[src/rtl/pet2001_key_pkg.sv]
// Shared types and constants for the PET 2001 UART keyboard scheduler:
// FSM state encoding, the shift-key position and the key-code record.
package pet2001_key_pkg;

    typedef enum logic [2:0] {
        IDLE,
        LOOKUP,
        SHIFT_LEAD,
        PRESS,
        RELEASE,
        GAP
    } state_t;

    // Left shift lives at row 8, column 0 of the PET matrix
    localparam logic [3:0] SHIFT_ROW = 4'd8;
    localparam logic [2:0] SHIFT_COL = 3'd0;
    localparam logic [3:0] NUM_ROWS  = 4'd10;

    typedef struct packed {
        logic       valid;
        logic       shift;
        logic [3:0] row;
        logic [2:0] col;
    } key_code_t;

    // Build an unshifted, valid key code for a matrix position
    function automatic key_code_t key_at(input logic [3:0] row, input logic [2:0] col);
        key_code_t k;
        k.valid = 1'b1;
        k.shift = 1'b0;
        k.row   = row;
        k.col   = col;
        return k;
    endfunction

endpackage

[src/rtl/pet2001_ascii_map.sv]
// ASCII byte to PET 2001 keyboard matrix translation (purely combinational).
// Upper-case letters, digits and the punctuation printed on the PET keys are
// unshifted; lower-case letters and !"#$%&'() are produced with shift held.
module pet2001_ascii_map
    import pet2001_key_pkg::*;
(
    input  logic [7:0] data,
    output key_code_t  code
);

    logic [7:0] base;
    logic       shifted;

    // Fold shifted characters onto their base key, then look up the matrix position
    always_comb begin
        base    = data;
        shifted = 1'b0;
        if (data >= 8'h61 && data <= 8'h7A) begin
            base    = data - 8'h20;
            shifted = 1'b1;
        end else if (data >= 8'h21 && data <= 8'h29) begin
            base    = data + 8'h10;
            shifted = 1'b1;
        end

        code = '0;
        case (base)
            8'h08: code = key_at(4'd1, 3'd7);          // DEL
            8'h0A: code = key_at(4'd6, 3'd5);          // LF -> RETURN
            8'h0D: code = key_at(4'd6, 3'd5);          // RETURN
            8'h20: code = key_at(4'd9, 3'd2);
            8'h2A: code = key_at(4'd5, 3'd7);
            8'h2B: code = key_at(4'd7, 3'd7);
            8'h2C: code = key_at(4'd7, 3'd3);
            8'h2D: code = key_at(4'd8, 3'd7);
            8'h2E: code = key_at(4'd9, 3'd6);
            8'h2F: code = key_at(4'd3, 3'd7);
            8'h30: code = key_at(4'd8, 3'd6);
            8'h31: code = key_at(4'd6, 3'd6);
            8'h32: code = key_at(4'd7, 3'd6);
            8'h33: code = key_at(4'd6, 3'd7);
            8'h34: code = key_at(4'd4, 3'd6);
            8'h35: code = key_at(4'd5, 3'd6);
            8'h36: code = key_at(4'd4, 3'd7);
            8'h37: code = key_at(4'd2, 3'd6);
            8'h38: code = key_at(4'd3, 3'd6);
            8'h39: code = key_at(4'd2, 3'd7);
            8'h3A: code = key_at(4'd5, 3'd4);
            8'h3B: code = key_at(4'd6, 3'd4);
            8'h3C: code = key_at(4'd9, 3'd3);
            8'h3D: code = key_at(4'd9, 3'd7);
            8'h3E: code = key_at(4'd8, 3'd4);
            8'h3F: code = key_at(4'd7, 3'd4);
            8'h40: code = key_at(4'd8, 3'd1);
            8'h41: code = key_at(4'd4, 3'd0);
            8'h42: code = key_at(4'd6, 3'd2);
            8'h43: code = key_at(4'd6, 3'd1);
            8'h44: code = key_at(4'd4, 3'd1);
            8'h45: code = key_at(4'd2, 3'd1);
            8'h46: code = key_at(4'd5, 3'd1);
            8'h47: code = key_at(4'd4, 3'd2);
            8'h48: code = key_at(4'd5, 3'd2);
            8'h49: code = key_at(4'd3, 3'd3);
            8'h4A: code = key_at(4'd4, 3'd3);
            8'h4B: code = key_at(4'd5, 3'd3);
            8'h4C: code = key_at(4'd4, 3'd4);
            8'h4D: code = key_at(4'd6, 3'd3);
            8'h4E: code = key_at(4'd7, 3'd2);
            8'h4F: code = key_at(4'd2, 3'd4);
            8'h50: code = key_at(4'd3, 3'd4);
            8'h51: code = key_at(4'd2, 3'd0);
            8'h52: code = key_at(4'd3, 3'd1);
            8'h53: code = key_at(4'd5, 3'd0);
            8'h54: code = key_at(4'd2, 3'd2);
            8'h55: code = key_at(4'd2, 3'd3);
            8'h56: code = key_at(4'd7, 3'd1);
            8'h57: code = key_at(4'd3, 3'd0);
            8'h58: code = key_at(4'd7, 3'd0);
            8'h59: code = key_at(4'd3, 3'd2);
            8'h5A: code = key_at(4'd6, 3'd0);
            8'h5B: code = key_at(4'd9, 3'd1);
            8'h5C: code = key_at(4'd1, 3'd3);
            8'h5D: code = key_at(4'd8, 3'd2);
            default: code = '0;
        endcase

        if (code.valid) begin
            code.shift = shifted;
        end
    end

endmodule

[src/rtl/pet2001_key_sched.sv]
// PET 2001 keyboard scheduler: queues UART bytes and replays each one as a
// timed key press on the emulated keyboard matrix (optional shift lead,
// press, shift release, key-up gap). One byte is in flight at a time.
// Optional feature: define PET2001_KEY_SCHED_LF_DROP_EN to discard 0x0A at
// the FIFO input instead of typing it as RETURN.
module pet2001_key_sched
    import pet2001_key_pkg::*;
#(
    parameter int HOLD_CYCLES = 2000000,
    parameter int GAP_CYCLES  = 1000000,
    parameter int FIFO_DEPTH  = 16
) (
    input  logic       clk,
    input  logic       reset,
    input  logic [7:0] uart_data,
    input  logic       uart_strobe,
    input  logic [3:0] keyrow,
    output logic [7:0] keyin,
    output logic       busy,
    output logic       overflow
);

    localparam int AW   = $clog2(FIFO_DEPTH);
    localparam int MAXC = (HOLD_CYCLES > GAP_CYCLES) ? HOLD_CYCLES : GAP_CYCLES;
    localparam int CW   = $clog2(MAXC + 1);

    // Counters load duration-1 so a state lasts exactly its duration
    localparam logic [CW-1:0] HOLD_LD = CW'(HOLD_CYCLES - 1);
    localparam logic [CW-1:0] GAP_LD  = CW'(GAP_CYCLES - 1);
    localparam logic [CW-1:0] CNT_ONE = CW'(1);
    localparam logic [AW:0]   PTR_ONE = (AW + 1)'(1);

    logic [7:0]    mem [FIFO_DEPTH];
    logic [AW:0]   wr_ptr, rd_ptr;
    logic          fifo_empty, fifo_full;
    logic          byte_ok, push_req, push, pop, drop;

    state_t        state, nxt_state;
    logic [CW-1:0] cnt, nxt_cnt;
    logic [7:0]    cur_byte;
    key_code_t     code;
    logic          key_on, shift_on;
    logic [7:0]    cols;

`ifdef PET2001_KEY_SCHED_LF_DROP_EN
    assign byte_ok = (uart_data != 8'h0A);
`else
    assign byte_ok = 1'b1;
`endif

    assign fifo_empty = (wr_ptr == rd_ptr);
    assign fifo_full  = (wr_ptr[AW] != rd_ptr[AW]) && (wr_ptr[AW-1:0] == rd_ptr[AW-1:0]);

    // A pop in the same cycle frees a slot, so a full FIFO still accepts the byte
    assign pop      = (state == IDLE) && !fifo_empty;
    assign push_req = uart_strobe && byte_ok;
    assign push     = push_req && (!fifo_full || pop);
    assign drop     = push_req && fifo_full && !pop;

    assign busy = (state != IDLE) || !fifo_empty;

    pet2001_ascii_map u_map (
        .data (cur_byte),
        .code (code)
    );

    // FIFO pointers and the sticky overflow flag
    always_ff @(posedge clk or posedge reset) begin
        if (reset) begin
            wr_ptr   <= '0;
            rd_ptr   <= '0;
            overflow <= 1'b0;
        end else begin
            if (push) wr_ptr <= wr_ptr + PTR_ONE;
            if (pop)  rd_ptr <= rd_ptr + PTR_ONE;
            if (drop) overflow <= 1'b1;
        end
    end

    // FIFO storage and the in-flight byte (data only, no reset needed)
    always_ff @(posedge clk) begin
        if (push) mem[wr_ptr[AW-1:0]] <= uart_data;
        if (pop)  cur_byte <= mem[rd_ptr[AW-1:0]];
    end

    // FSM state and duration counter registers
    always_ff @(posedge clk or posedge reset) begin
        if (reset) begin
            state <= IDLE;
            cnt   <= '0;
        end else begin
            state <= nxt_state;
            cnt   <= nxt_cnt;
        end
    end

    // Next-state logic: each timed state exits when its counter reaches zero
    always_comb begin
        nxt_state = state;
        nxt_cnt   = (cnt != '0) ? cnt - CNT_ONE : cnt;
        case (state)
            IDLE: begin
                if (!fifo_empty) nxt_state = LOOKUP;
            end
            LOOKUP: begin
                if (!code.valid) begin
                    nxt_state = IDLE;
                end else if (code.shift) begin
                    nxt_state = SHIFT_LEAD;
                    nxt_cnt   = GAP_LD;
                end else begin
                    nxt_state = PRESS;
                    nxt_cnt   = HOLD_LD;
                end
            end
            SHIFT_LEAD: begin
                if (cnt == '0) begin
                    nxt_state = PRESS;
                    nxt_cnt   = HOLD_LD;
                end
            end
            PRESS: begin
                if (cnt == '0) begin
                    nxt_state = RELEASE;
                    nxt_cnt   = code.shift ? GAP_LD : '0;
                end
            end
            RELEASE: begin
                if (cnt == '0) begin
                    nxt_state = GAP;
                    nxt_cnt   = GAP_LD;
                end
            end
            GAP: begin
                if (cnt == '0) nxt_state = IDLE;
            end
            default: begin
                nxt_state = IDLE;
                nxt_cnt   = '0;
            end
        endcase
    end

    assign key_on   = (state == PRESS);
    assign shift_on = (state == SHIFT_LEAD) ||
                      (((state == PRESS) || (state == RELEASE)) && code.shift);

    // Column pattern for the row being scanned (active-high before inversion)
    always_comb begin
        cols = '0;
        if (keyrow < NUM_ROWS) begin
            if (key_on && (code.row == keyrow)) cols[code.col] = 1'b1;
            if (shift_on && (keyrow == SHIFT_ROW)) cols[SHIFT_COL] = 1'b1;
        end
    end

    // Registered active-low column return
    always_ff @(posedge clk or posedge reset) begin
        if (reset) begin
            keyin <= 8'hFF;
        end else begin
            keyin <= ~cols;
        end
    end

endmodule

[config.mk]
export PLATFORM = asap7
export DESIGN_NAME = pet2001_key_sched
export DESIGN_NICKNAME = d
export VERILOG_FILES = /design/src/rtl/pet2001_key_pkg.sv /design/src/rtl/pet2001_ascii_map.sv /design/src/rtl/pet2001_key_sched.sv
export SDC_FILE = /design/constraint.sdc
export NUM_CORES = 1
export LEC_CHECK = 0
export BUFFER_PORTS_ARGS = -buffer_cell BUFx2_ASAP7_75t_R
export CAP_MARGIN = 0
export CORE_MARGIN = 1
export CORE_UTILIZATION = 40
export CORNER = BC
export DETAILED_ROUTE_END_ITERATION = 8
export SETUP_SLACK_MARGIN = 10.0
export SLEW_MARGIN = 20
export SYNTH_ARGS = -nofsm -noshare
export SYNTH_HDL_FRONTEND = slang
export SYNTH_SLANG_ARGS = --single-unit
[constraint.sdc]
# times in ps, capacitances in fF
create_clock -name clk -period 430 [get_ports clk]
set_input_delay 21.5 -clock clk [delete_from_list [all_inputs] [get_ports clk]]
set_output_delay 21.5 -clock clk [all_outputs]
set_load 1 [all_outputs]
==> flow_results.xml, run 1 <==
<?xml version="1.0" encoding="UTF-8"?>
<metrics>
  <group name="placement">
    <metric name="post_place_worst_slack" unit="ps">111</metric>
    <metric name="placed_cell_area" unit="µm²">148</metric>
    <metric name="gpl.final_weighted_congestion" unit="">0.541</metric>
    <metric name="portBuffers" unit="">24</metric>
    <metric name="dpl.hpwl" unit="µm">2000</metric>
  </group>
  <group name="floorplan">
    <metric name="fp.dieW" unit="µm">21.0</metric>
    <metric name="design.die.area" unit="µm²">443</metric>
    <metric name="fp-row-count" unit="">70</metric>
    <metric name="num_io_pins" unit="">25</metric>
    <metric name="start_util" unit="%">40.4</metric>
    <metric name="floorplan.die.height" unit="µm">21.0</metric>
    <metric name="coreArea" unit="µm²">359</metric>
  </group>
  <group name="grt">
    <metric name="grt_max_degree" unit="">116</metric>
    <metric name="gr-usage-all-layers" unit="%">8.42</metric>
    <metric name="first_pass_grt_wire_length" unit="µm">4700</metric>
    <metric name="via_count_of_the_first_global_routing_pass" unit="">8736</metric>
    <metric name="globalRouteOverflowTotal" unit="">0</metric>
  </group>
  <group name="clock_network">
    <metric name="cts_buffer_depth" unit="">2</metric>
    <metric name="tritoncts" unit="">done</metric>
    <metric name="post-cts-setup-buffer-count" unit="">0</metric>
    <metric name="clkTransAtPathRegs" unit="ps">17</metric>
    <metric name="tritoncts_num_sinks" unit="">179</metric>
    <metric name="cts-buffers-inserted" unit="">17</metric>
    <metric name="clock_tree.htree_level_count" unit="">4</metric>
    <metric name="worst_skew_pair.late_latency" unit="ps">65</metric>
    <metric name="cts_hold_buf" unit="">14</metric>
    <metric name="clk_root_buffer_cell" unit="">BUFx4</metric>
    <metric name="cts_resized" unit="">0</metric>
  </group>
  <group name="timing">
    <metric name="period_needed" unit="ps">328</metric>
    <metric name="final_hold_violation_count" unit="">0</metric>
    <metric name="timing.final.setup_violations" unit="">0</metric>
    <metric name="timing.final.max_slew_violations" unit="">0</metric>
    <metric name="part_of_the_cycle_the_worst_path_needs" unit="%">76.3</metric>
    <metric name="max_freq" unit="MHz">3050</metric>
    <metric name="aggregate_negative_setup_slack" unit="ps">0</metric>
    <metric name="rsz0062_at_grt" unit="">false</metric>
    <metric name="maxSlewHeadroom" unit="%">35.9</metric>
    <metric name="fin_skew" unit="ps">5.70</metric>
    <metric name="setup_ws" unit="ps">102</metric>
    <metric name="worstMarginPinSlew" unit="ps">205</metric>
  </group>
  <group name="detailed_routing">
    <metric name="detail_route.wl_per_cell" unit="µm">2.31</metric>
    <metric name="drc" unit="">0</metric>
    <metric name="via_count" unit="">9980</metric>
    <metric name="routed_wirelength" unit="µm">3030</metric>
    <metric name="first_pass_detailed_route_iteration_total" unit="">5</metric>
    <metric name="drtIter0Drc" unit="">219</metric>
    <metric name="detail-route-antenna-nets" unit="">0</metric>
    <metric name="drt-vias-per-instance" unit="">7.61</metric>
  </group>
  <group name="synthesis">
    <metric name="synthesis.area" unit="µm²">145</metric>
    <metric name="synthArstFlopShare" unit="%">24.0</metric>
    <metric name="syn-mean-instance-area" unit="µm²">0.129</metric>
    <metric name="yosys.cell_types.count" unit="">47</metric>
    <metric name="ys.flop_type" unit="">DFFHQNx1</metric>
    <metric name="synth_cells" unit="">1125</metric>
    <metric name="synth_warn" unit="">1</metric>
    <metric name="synth_sequential_area_ratio" unit="%">38.6</metric>
    <metric name="yosys_register_bits" unit="">179</metric>
  </group>
  <group name="power_and_ir_drop">
    <metric name="vdd_drop_max" unit="V">0.00651</metric>
    <metric name="power_per_standard_cell_area" unit="nW/µm²">26900</metric>
    <metric name="power.leakage" unit="nW">91.5</metric>
  </group>
  <group name="run_status">
    <metric name="run_status" unit="">finished clean</metric>
  </group>
  <group name="critical_path">
    <metric name="start_kind" unit="">register</metric>
    <metric name="endpoint_kind" unit="">register</metric>
    <metric name="worstPathRequired" unit="ps">488</metric>
    <metric name="timing.critical_path.arrival" unit="ps">386</metric>
    <metric name="path_class" unit="">register to register</metric>
    <metric name="ff2ff_path_depth" unit="">8</metric>
    <metric name="reg2reg_slack" unit="ps">102</metric>
    <metric name="crit_path_max_fanout" unit="">23</metric>
  </group>
  <group name="final_layout">
    <metric name="num_antenna_cells" unit="">0</metric>
    <metric name="final_nets" unit="">1174</metric>
    <metric name="layout.cell_area.non_filler" unit="µm²">156</metric>
    <metric name="syn2layout_area_growth" unit="%">7.29</metric>
    <metric name="post_route_cells_drive_above_1_share" unit="%">29.3</metric>
    <metric name="finalCoreUtilization" unit="%">43.3</metric>
  </group>
  <group name="worst_hold_path">
    <metric name="timing.hold.worst_path_depth" unit="">3</metric>
    <metric name="worstHoldPathType" unit="">input port to register</metric>
  </group>
  <group name="run">
    <metric name="timing.max_cap.violations" unit="">0</metric>
  </group>
</metrics>
worst max-delay path, stage by stage, from the launching register on:
cell      delay (ps)
DFFHQNx1          95
AND4x2            45
NAND2x1           15
AO32x1            28
AO32x1            28
OA21x2            25
AND2x2            21
OR3x2             32
OA33x2            27
worst paths after layout:
check	from	endpoint
setup / recovery	cur_byte[3]	cnt[2]
hold reg to reg	overflow	overflow
hold / removal	uart_data[7]	mem[0][7]
min in group asynchronous	reset	cnt[13]
setup reg to reg	cur_byte[3]	cnt[2]
max in group asynchronous	reset	state[2]
metrics by stage:
step | cells | power (mW) | hold slack [ps]
after floorplan | 1167 | 3.41 | 22.2
after global placement | 1266 | 3.59 | 40.0
after detailed placement | 1266 | 3.59 | 40.4
after CTS | 1312 | 4.19 | 2.67
after global routing | 1312 | 4.33 | 1.93
final | 1312 | 4.19 | 2.74
cell usage in the layout, fill, tap and decap left out, drive strengths merged, types with 2 or more instances in the layout:
cell	n
OA21	66
OR2	14
DFFASRHQN	43
XNOR2	25
AO32	7
NAND2	93
OA33	2
AO211	3
AND4	14
AO22	5
OA31	6
AOI21	6
OR5	5
OR3	40
AND2	55
XOR2	7
DFFHQN	136
OAI21	27
AOI211	3
CKINVDC	6
INV	91
OA22	2
AND5	6
TIEHI	43
BUF	66
AO221	9
AND3	36
NOR2	102
OA211	73
AO21	165
OR4	9
layer usage:
metal / wire, µm / GRT usage (%) / up-vias / share of wire (%)
M4: 189 / 1.56 / 31 / 6.2
M7: 0 / 0 / - / 0
M1: - / - / 3925 / -
M2: 1300 / 20.8 / 5602 / 43
M6: 0 / 0 / 0 / 0
M3: 1510 / 17.3 / 422 / 50
M5: 27 / 1.12 / 0 / 0.89
flip-flops by register name, summed over array words and instances, names as in the netlist:
register / flops
rd_ptr: 5
mem: 128
overflow: 1
cur_byte: 8
state: 3
cnt: 21
keyin: 8
wr_ptr: 5
where the power goes:
group / leakage [nW] / total, mW / internal, mW / switching, mW
registers: 25.5 / 1.45 / 1.16 / 0.286
logic: 60.6 / 2.14 / 1.15 / 0.992
clock network: 5.43 / 0.599 / 0.310 / 0.289
final cells by class:
cell class | instances | area [µm²]
Fill cell | 1795 | 204
Tap cell | 140 | 4.08
Clock inverter | 13 | 2.70
Clock buffer | 19 | 4.24
Inverter | 84 | 3.69
Multi-Input combinational cell | 787 | 79.5
Sequential cell | 179 | 56.0
Timing Repair Buffer | 47 | 3.62
Tie cell | 43 | 1.88
cell usage after synthesis, types with 2 or more instances:
library cell,n,area [µm²]
OA31x2,6,1.31
AOI21x1,6,0.700
DFFASRHQNx1,43,16.3
AND2x2,55,4.81
AND4x2,3,0.350
DFFHQNx1,136,39.7
AO21x1,165,14.4
OAI21x1,27,3.15
OR2x2,14,1.22
OR3x1,39,3.41
AO221x1,9,1.31
OA211x2,73,8.51
OA22x2,2,0.292
AND5x1,5,0.583
BUFx3,3,0.262
AND3x1,35,3.06
XNOR2x2,25,4.01
BUFx6f,3,0.437
NOR2x1,102,8.92
OR4x1,9,0.919
NAND2x1,93,8.14
OA33x2,2,0.292
XOR2x2,7,1.12
AO22x1,4,0.525
AND4x1,11,1.12
BUFx2,66,4.81
OR5x1,5,0.583
AO32x1,7,0.816
INVx1,83,3.63
AO211x2,3,0.700
OA21x2,66,6.74
AOI211x1,3,0.525
kinds of logic after synthesis:
logic type	count (synthesis)	share of synthesized area [%]
AO/OA/AOI/OAI	378	27.7
AND/OR/NAND/NOR	376	23.5
flip-flops	179	38.6
buffers and inverters	158	6.60
XOR/XNOR	32	3.54
adder cells (fa/ha/maj)	1	0.0904
other	1	0.0301
(Power assumes the default switching activity.)
==> run 2: changes to the inputs <==
==> constraint.sdc (replaced) <==
# times in ps, capacitances in fF
create_clock -name clk -period 330 [get_ports clk]
set_input_delay 16.5 -clock clk [delete_from_list [all_inputs] [get_ports clk]]
set_output_delay 16.5 -clock clk [all_outputs]
set_load 1 [all_outputs]
==> run 2 against run 1 <==
- sequential power up 27%
- non-clock buffer count up 39
- register-to-register slack worse by 81 ps
- critical path type unchanged
- critical endpoint is now keyin[0]
- highest routed layer unchanged
==> flow_results.xml, run 2 (synthesis gave the netlist of run 1 again) <==
<?xml version="1.0" encoding="UTF-8"?>
<metrics>
  <group name="timing">
    <metric name="timing.final.max_slew_violations" unit="">0</metric>
    <metric name="maxSlewHeadroom" unit="%">55.2</metric>
    <metric name="max_freq" unit="MHz">3240</metric>
    <metric name="period_needed" unit="ps">309</metric>
    <metric name="part_of_the_cycle_the_worst_path_needs" unit="%">93.7</metric>
    <metric name="timing.final.setup_violations" unit="">0</metric>
    <metric name="rsz0062_at_grt" unit="">false</metric>
    <metric name="final_hold_violation_count" unit="">0</metric>
    <metric name="aggregate_negative_setup_slack" unit="ps">0</metric>
    <metric name="fin_skew" unit="ps">16.0</metric>
    <metric name="worstMarginPinSlew" unit="ps">143</metric>
  </group>
  <group name="critical_path">
    <metric name="path_class" unit="">register to register</metric>
    <metric name="timing.critical_path.arrival" unit="ps">357</metric>
    <metric name="reg2reg_slack" unit="ps">21</metric>
    <metric name="worstPathRequired" unit="ps">378</metric>
    <metric name="endpoint_kind" unit="">register</metric>
    <metric name="regToRegStartpoint" unit="">cur_byte[2]</metric>
    <metric name="ff2ff_path_depth" unit="">10</metric>
    <metric name="worst_reg2reg_path_endpoint" unit="">keyin[0]</metric>
    <metric name="crit_path_max_fanout" unit="">13</metric>
    <metric name="worst_setup_path_endpoint" unit="">keyin[0]</metric>
    <metric name="worst_setup_path_startpoint" unit="">cur_byte[2]</metric>
    <metric name="start_kind" unit="">register</metric>
  </group>
  <group name="final_layout">
    <metric name="num_antenna_cells" unit="">0</metric>
    <metric name="syn2layout_area_growth" unit="%">10.2</metric>
    <metric name="multi_input_comb_area" unit="µm²">79.5</metric>
    <metric name="largest_register_ff_count" unit="">128</metric>
    <metric name="layout_common_cells" unit="">AO21x1, DFFHQNx1, NOR2x1</metric>
    <metric name="mostFrequentLayoutCell" unit="">AO21x1</metric>
    <metric name="final_cells" unit="">1351</metric>
    <metric name="layout.cell_area.non_filler" unit="µm²">160</metric>
    <metric name="final_nets" unit="">1213</metric>
    <metric name="num-fill-cells" unit="">1751</metric>
    <metric name="post_route_cells_drive_above_1_share" unit="%">31.6</metric>
    <metric name="layout.area.seq" unit="µm²">56.0</metric>
  </group>
  <group name="floorplan">
    <metric name="start_util" unit="%">40.4</metric>
    <metric name="fp-row-count" unit="">70</metric>
    <metric name="design.die.area" unit="µm²">443</metric>
    <metric name="fp.dieW" unit="µm">21.0</metric>
    <metric name="coreArea" unit="µm²">359</metric>
    <metric name="num_io_pins" unit="">25</metric>
    <metric name="floorplan.die.height" unit="µm">21.0</metric>
  </group>
  <group name="grt">
    <metric name="via_count_of_the_first_global_routing_pass" unit="">9026</metric>
    <metric name="first_pass_grt_wire_length" unit="µm">4980</metric>
    <metric name="gr-usage-all-layers" unit="%">9.00</metric>
    <metric name="grt_max_degree" unit="">59</metric>
    <metric name="globalRouteOverflowTotal" unit="">0</metric>
  </group>
  <group name="clock_network">
    <metric name="clkTransAtPathRegs" unit="ps">16</metric>
    <metric name="cts-buffers-inserted" unit="">17</metric>
    <metric name="worst_skew_pair.late_latency" unit="ps">74</metric>
    <metric name="clk_root_buffer_cell" unit="">BUFx4</metric>
    <metric name="tritoncts" unit="">done</metric>
    <metric name="cts_buffer_depth" unit="">2</metric>
    <metric name="clock_tree.htree_level_count" unit="">4</metric>
    <metric name="tritoncts_num_sinks" unit="">179</metric>
  </group>
  <group name="placement">
    <metric name="placed_cell_area" unit="µm²">149</metric>
    <metric name="gpl.final_weighted_congestion" unit="">0.558</metric>
    <metric name="portBuffers" unit="">24</metric>
    <metric name="placed_cells" unit="">1280</metric>
    <metric name="dpl.hpwl" unit="µm">2180</metric>
  </group>
  <group name="detailed_routing">
    <metric name="drt-vias-per-instance" unit="">7.69</metric>
    <metric name="drc" unit="">0</metric>
    <metric name="via_count" unit="">10400</metric>
    <metric name="first_pass_detailed_route_iteration_total" unit="">4</metric>
    <metric name="routed_wirelength" unit="µm">3250</metric>
    <metric name="detail-route-antenna-nets" unit="">0</metric>
    <metric name="detail_route.wl_per_cell" unit="µm">2.41</metric>
    <metric name="drtIter0Drc" unit="">259</metric>
  </group>
  <group name="power_and_ir_drop">
    <metric name="power_per_standard_cell_area" unit="nW/µm²">35000</metric>
    <metric name="power.leakage" unit="nW">94.4</metric>
    <metric name="vdd_drop_max" unit="V">0.00726</metric>
    <metric name="power.total" unit="mW">5.59</metric>
  </group>
  <group name="worst_hold_path">
    <metric name="worstHoldPathType" unit="">input port to register</metric>
  </group>
  <group name="run">
    <metric name="timing.max_cap.violations" unit="">0</metric>
  </group>
  <group name="run_status">
    <metric name="run_status" unit="">finished clean</metric>
  </group>
</metrics>
[run 2: cell types whose count changed in the layout (fill, tap and decap cells not counted), sizes merged]
cell / change
CKINVDC: +2
BUF: +41
INV: -4
[run 2: through the flow]
stage | setup slack, ps | util [%] | hold WS (ps)
2_1_floorplan | 65.1 | - | 17.2
3_3_place_gp | 33.8 | 41.5 | 34.3
3_5_place_dp | 32.8 | 41.5 | 34.9
4_1_cts | 16.5 | 44.3 | 0.346
5_1_grt | 17.0 | 44.5 | 0.654
6_report | 21.0 | 44.5 | 2.76
[run 2: final cells by class]
type | instances | share of cell area, %
multi-input cells | 787 | 49.7
flip-flops and latches | 179 | 35.0
repair buffers | 86 | 4.30
clock buffers | 21 | 3.07
well taps | 140 | 2.55
inverters | 84 | 2.31
clock inverters | 11 | 1.82
tie cells | 43 | 1.18
[run 2: how the worst min path moves through the flow]
stage	from	endpoint	slack [ps]	cells after the start
after floorplan	uart_strobe	overflow	17	2
after global placement	uart_strobe	overflow	34	3
after detailed placement	uart_strobe	overflow	35	3
after CTS	uart_strobe	wr_ptr[0]	0.3	4
after global routing	uart_strobe	wr_ptr[0]	0.7	4
final	uart_strobe	overflow	3	6
[run 2: layer usage]
layer | vias to the layer above | wire (µm) | share of wire [%] | global-route usage (%)
M6 | 0 | 0 | 0 | 0
M5 | 0 | 35 | 1.1 | 1.25
M4 | 48 | 239 | 7.3 | 1.88
M3 | 487 | 1650 | 51 | 18.8
M2 | 5850 | 1330 | 41 | 21.6
M7 | - | 0 | 0 | 0
M1 | 4003 | - | - | -
[run 2: timing repair]
item                                    CTS  global route
hold buffers                             32             4
endpoints found under the hold margin   142            17
endpoints found under the setup margin    0             1
resized for setup                         0             1
setup buffers                             0             3
[run 2: critical path, stage by stage, from the launching register on]
cell and delay (ps):
DFFHQNx2 52, BUFx3 26, NAND2x1 13, OA33x2 35, OA21x2 21, OA211x2 27, AO22x2 20, XOR2x2 24
AO211x2 25, OA31x2 23, BUFx2 12
[run 2: power breakdown]
| part | total, mW | switching, mW | internal, mW |
|---|---|---|---|
| Sequential | 1.84 | 0.321 | 1.52 |
| Combinational | 2.91 | 1.38 | 1.53 |
| Clock | 0.839 | 0.375 | 0.463 |
| Total | 5.59 | 2.08 | 3.51 |
==> run 3: changes to the inputs <==
--- a/config.mk
+++ b/config.mk
@@ -7,10 +7,11 @@
 export LEC_CHECK = 0
 export BUFFER_PORTS_ARGS = -buffer_cell BUFx2_ASAP7_75t_R
 export CAP_MARGIN = 0
-export CORE_MARGIN = 1
-export CORE_UTILIZATION = 40
+export CORE_MARGIN = 1.2
+export CORE_UTILIZATION = 55
 export CORNER = BC
 export DETAILED_ROUTE_END_ITERATION = 8
+export PLACE_DENSITY = 0.77
 export SETUP_SLACK_MARGIN = 10.0
 export SLEW_MARGIN = 20
 export SYNTH_ARGS = -nofsm -noshare
==> constraint.sdc (replaced) <==
# times in ps, capacitances in fF
create_clock -name clk -period 250 [get_ports clk]
set_input_delay 12.5 -clock clk [delete_from_list [all_inputs] [get_ports clk]]
set_output_delay 12.5 -clock clk [all_outputs]
set_load 1 [all_outputs]
==> run 3 against run 2 <==
- the run now ends with setup timing unresolved
- via count increased by 5.9%
- worst hold slack got worse by 2.8 ps
- die area is 22% lower
- critical path type unchanged
- highest routed layer unchanged
==> flow_results.xml, run 3 (synthesis gave the netlist of run 1 again) <==
<?xml version="1.0" encoding="UTF-8"?>
<metrics>
  <group name="power_and_ir_drop">
    <metric name="power.total" unit="mW">7.75</metric>
    <metric name="vdd_drop_max" unit="V">0.0188</metric>
    <metric name="power_per_standard_cell_area" unit="nW/µm²">45200</metric>
    <metric name="power.leakage" unit="nW">107</metric>
  </group>
  <group name="timing">
    <metric name="hold_ws" unit="ps">0.00205</metric>
    <metric name="part_of_the_cycle_the_worst_path_needs" unit="%">105</metric>
    <metric name="period_needed" unit="ps">262</metric>
    <metric name="aggregate_negative_setup_slack" unit="ps">-101</metric>
    <metric name="fin_skew" unit="ps">5.67</metric>
    <metric name="rsz0062_at_grt" unit="">true</metric>
    <metric name="final_hold_violation_count" unit="">0</metric>
    <metric name="worstMarginPinSlew" unit="ps">118</metric>
    <metric name="maxSlewHeadroom" unit="%">63.3</metric>
    <metric name="setup_ws" unit="ps">-12.5</metric>
    <metric name="max_freq" unit="MHz">3810</metric>
    <metric name="timing.final.max_slew_violations" unit="">0</metric>
    <metric name="timing.final.setup_violations" unit="">13</metric>
  </group>
  <group name="clock_network">
    <metric name="worst_skew_pair.late_latency" unit="ps">67</metric>
    <metric name="clk_root_buffer_cell" unit="">BUFx4</metric>
    <metric name="tritoncts" unit="">done</metric>
    <metric name="cts_buffer_depth" unit="">2</metric>
    <metric name="cts-buffers-inserted" unit="">17</metric>
    <metric name="tritoncts_num_sinks" unit="">179</metric>
    <metric name="clock_tree.htree_level_count" unit="">4</metric>
    <metric name="clkTransAtPathRegs" unit="ps">17</metric>
  </group>
  <group name="floorplan">
    <metric name="fp.dieW" unit="µm">18.6</metric>
    <metric name="start_util" unit="%">56.2</metric>
    <metric name="num_io_pins" unit="">25</metric>
    <metric name="floorplan.die.height" unit="µm">18.6</metric>
    <metric name="fp-row-count" unit="">59</metric>
    <metric name="coreArea" unit="µm²">258</metric>
    <metric name="design.die.area" unit="µm²">348</metric>
  </group>
  <group name="final_layout">
    <metric name="layout_common_cells" unit="">AO21x1, DFFHQNx1, BUFx3</metric>
    <metric name="final_nets" unit="">1326</metric>
    <metric name="finalCoreUtilization" unit="%">66.4</metric>
    <metric name="syn2layout_area_growth" unit="%">18.0</metric>
    <metric name="num-fill-cells" unit="">1225</metric>
    <metric name="mostFrequentLayoutCell" unit="">AO21x1</metric>
    <metric name="post_route_cells_drive_above_1_share" unit="%">38.9</metric>
    <metric name="num_antenna_cells" unit="">0</metric>
    <metric name="largest_register_ff_count" unit="">128</metric>
  </group>
  <group name="run_status">
    <metric name="run_status" unit="">finished, violations left</metric>
    <metric name="violations" unit="">setup timing</metric>
  </group>
  <group name="run">
    <metric name="timing.max_cap.violations" unit="">0</metric>
  </group>
  <group name="detailed_routing">
    <metric name="routed_wirelength" unit="µm">3200</metric>
    <metric name="first_pass_detailed_route_iteration_total" unit="">4</metric>
    <metric name="detail-route-antenna-nets" unit="">0</metric>
    <metric name="via_count" unit="">11000</metric>
    <metric name="drt-vias-per-instance" unit="">7.63</metric>
    <metric name="drt-m2-wl" unit="µm">1100</metric>
    <metric name="highest-signal-layer" unit="">M5</metric>
    <metric name="routed-wl-m4" unit="µm">306</metric>
    <metric name="drtIter0Drc" unit="">378</metric>
    <metric name="drc" unit="">0</metric>
    <metric name="detail_route.wl_per_cell" unit="µm">2.22</metric>
    <metric name="m3WireLength" unit="µm">1720</metric>
  </group>
  <group name="grt">
    <metric name="gr-usage-all-layers" unit="%">10.9</metric>
    <metric name="via_count_of_the_first_global_routing_pass" unit="">9763</metric>
    <metric name="globalRouteOverflowTotal" unit="">0</metric>
    <metric name="first_pass_grt_wire_length" unit="µm">4940</metric>
    <metric name="grt_max_degree" unit="">51</metric>
  </group>
  <group name="placement">
    <metric name="dpl.hpwl" unit="µm">2080</metric>
    <metric name="portBuffers" unit="">24</metric>
    <metric name="gpl.final_weighted_congestion" unit="">0.604</metric>
  </group>
  <group name="critical_path">
    <metric name="timing.critical_path.arrival" unit="ps">313</metric>
    <metric name="worstPathRequired" unit="ps">300</metric>
    <metric name="path_class" unit="">register to register</metric>
    <metric name="endpoint_kind" unit="">register</metric>
    <metric name="ff2ff_path_depth" unit="">11</metric>
    <metric name="worst_reg2reg_path_endpoint" unit="">keyin[0]</metric>
    <metric name="worst_setup_path_startpoint" unit="">cur_byte[2]</metric>
    <metric name="regToRegStartpoint" unit="">cur_byte[2]</metric>
    <metric name="crit_path_max_fanout" unit="">8</metric>
    <metric name="reg2reg_slack" unit="ps">-12</metric>
    <metric name="start_kind" unit="">register</metric>
  </group>
  <group name="worst_hold_path">
    <metric name="worstHoldPathType" unit="">input port to asynchronous set/reset pin</metric>
  </group>
</metrics>
-- run 3: area by class of cell --
type | instances | area (µm²) | area share, %
Sequential cell | 179 | 56.0 | 32.7
Inverter | 84 | 3.81 | 2.22
Clock buffer | 19 | 3.72 | 2.17
Tie cell | 43 | 1.88 | 1.10
Tap cell | 118 | 3.44 | 2.01
Clock inverter | 13 | 3.15 | 1.84
Timing Repair Buffer | 197 | 18.0 | 10.5
Multi-Input combinational cell | 789 | 81.3 | 47.5
-- run 3: timing repair --
item,4_1_cts,5_1_grt
hold endpoints to repair,176,2
gates cloned,0,4
resized for setup,16,25
pin swaps,29,33
setup buffers,12,7
setup endpoints to repair,36,76
hold buffers,42,4
-- run 3: layer usage --
| metal | vias to the layer above | track usage, % |
|---|---|---|
| M7 | - | 0 |
| M3 | 691 | 24.6 |
| M2 | 6009 | 23.9 |
| M5 | 0 | 2.24 |
| M1 | 4230 | - |
| M4 | 74 | 1.98 |
| M6 | 0 | 0 |
-- run 3: worst max path at each step --
stage / to / slack, ps / depth (start not counted)
after CTS: keyin[0] / -13 / 11
after global placement: keyin[0] / -10 / 11
after detailed placement: keyin[5] / -12 / 10
after floorplan: cnt[2] / -11 / 8
after global routing: keyin[6] / -17 / 9
final: keyin[0] / -12 / 11
-- run 3: per-stage QoR --
| stage | setup slack, ps | cells | area, µm² |
|---|---|---|---|
| global route | -17.3 | 1442 | 171 |
| floorplan | -10.8 | 1167 | 148 |
| global placement | -10.1 | 1341 | 157 |
| CTS | -13.0 | 1427 | 169 |
| finish | -12.5 | 1442 | 171 |
| detailed placement | -12.5 | 1341 | 157 |
-- run 3: worst max-delay path, cell delays in order (launching register included) --
cell      delay [ps]
DFFHQNx2          49
BUFx6f            20
BUFx6f            15
NAND2x1            8
AO32x1            22
BUFx3             15
NOR2x1             7
AO221x1           22
AO22x2            20
XOR2x2            23
AO211x2           24
OA31x2            22
-- run 3: power by group --
group          leakage (nW)  internal, mW  switching, mW
Sequential             25.5          2.00          0.379
Combinational          76.3          2.40           2.01
Clock                  4.90         0.467          0.493
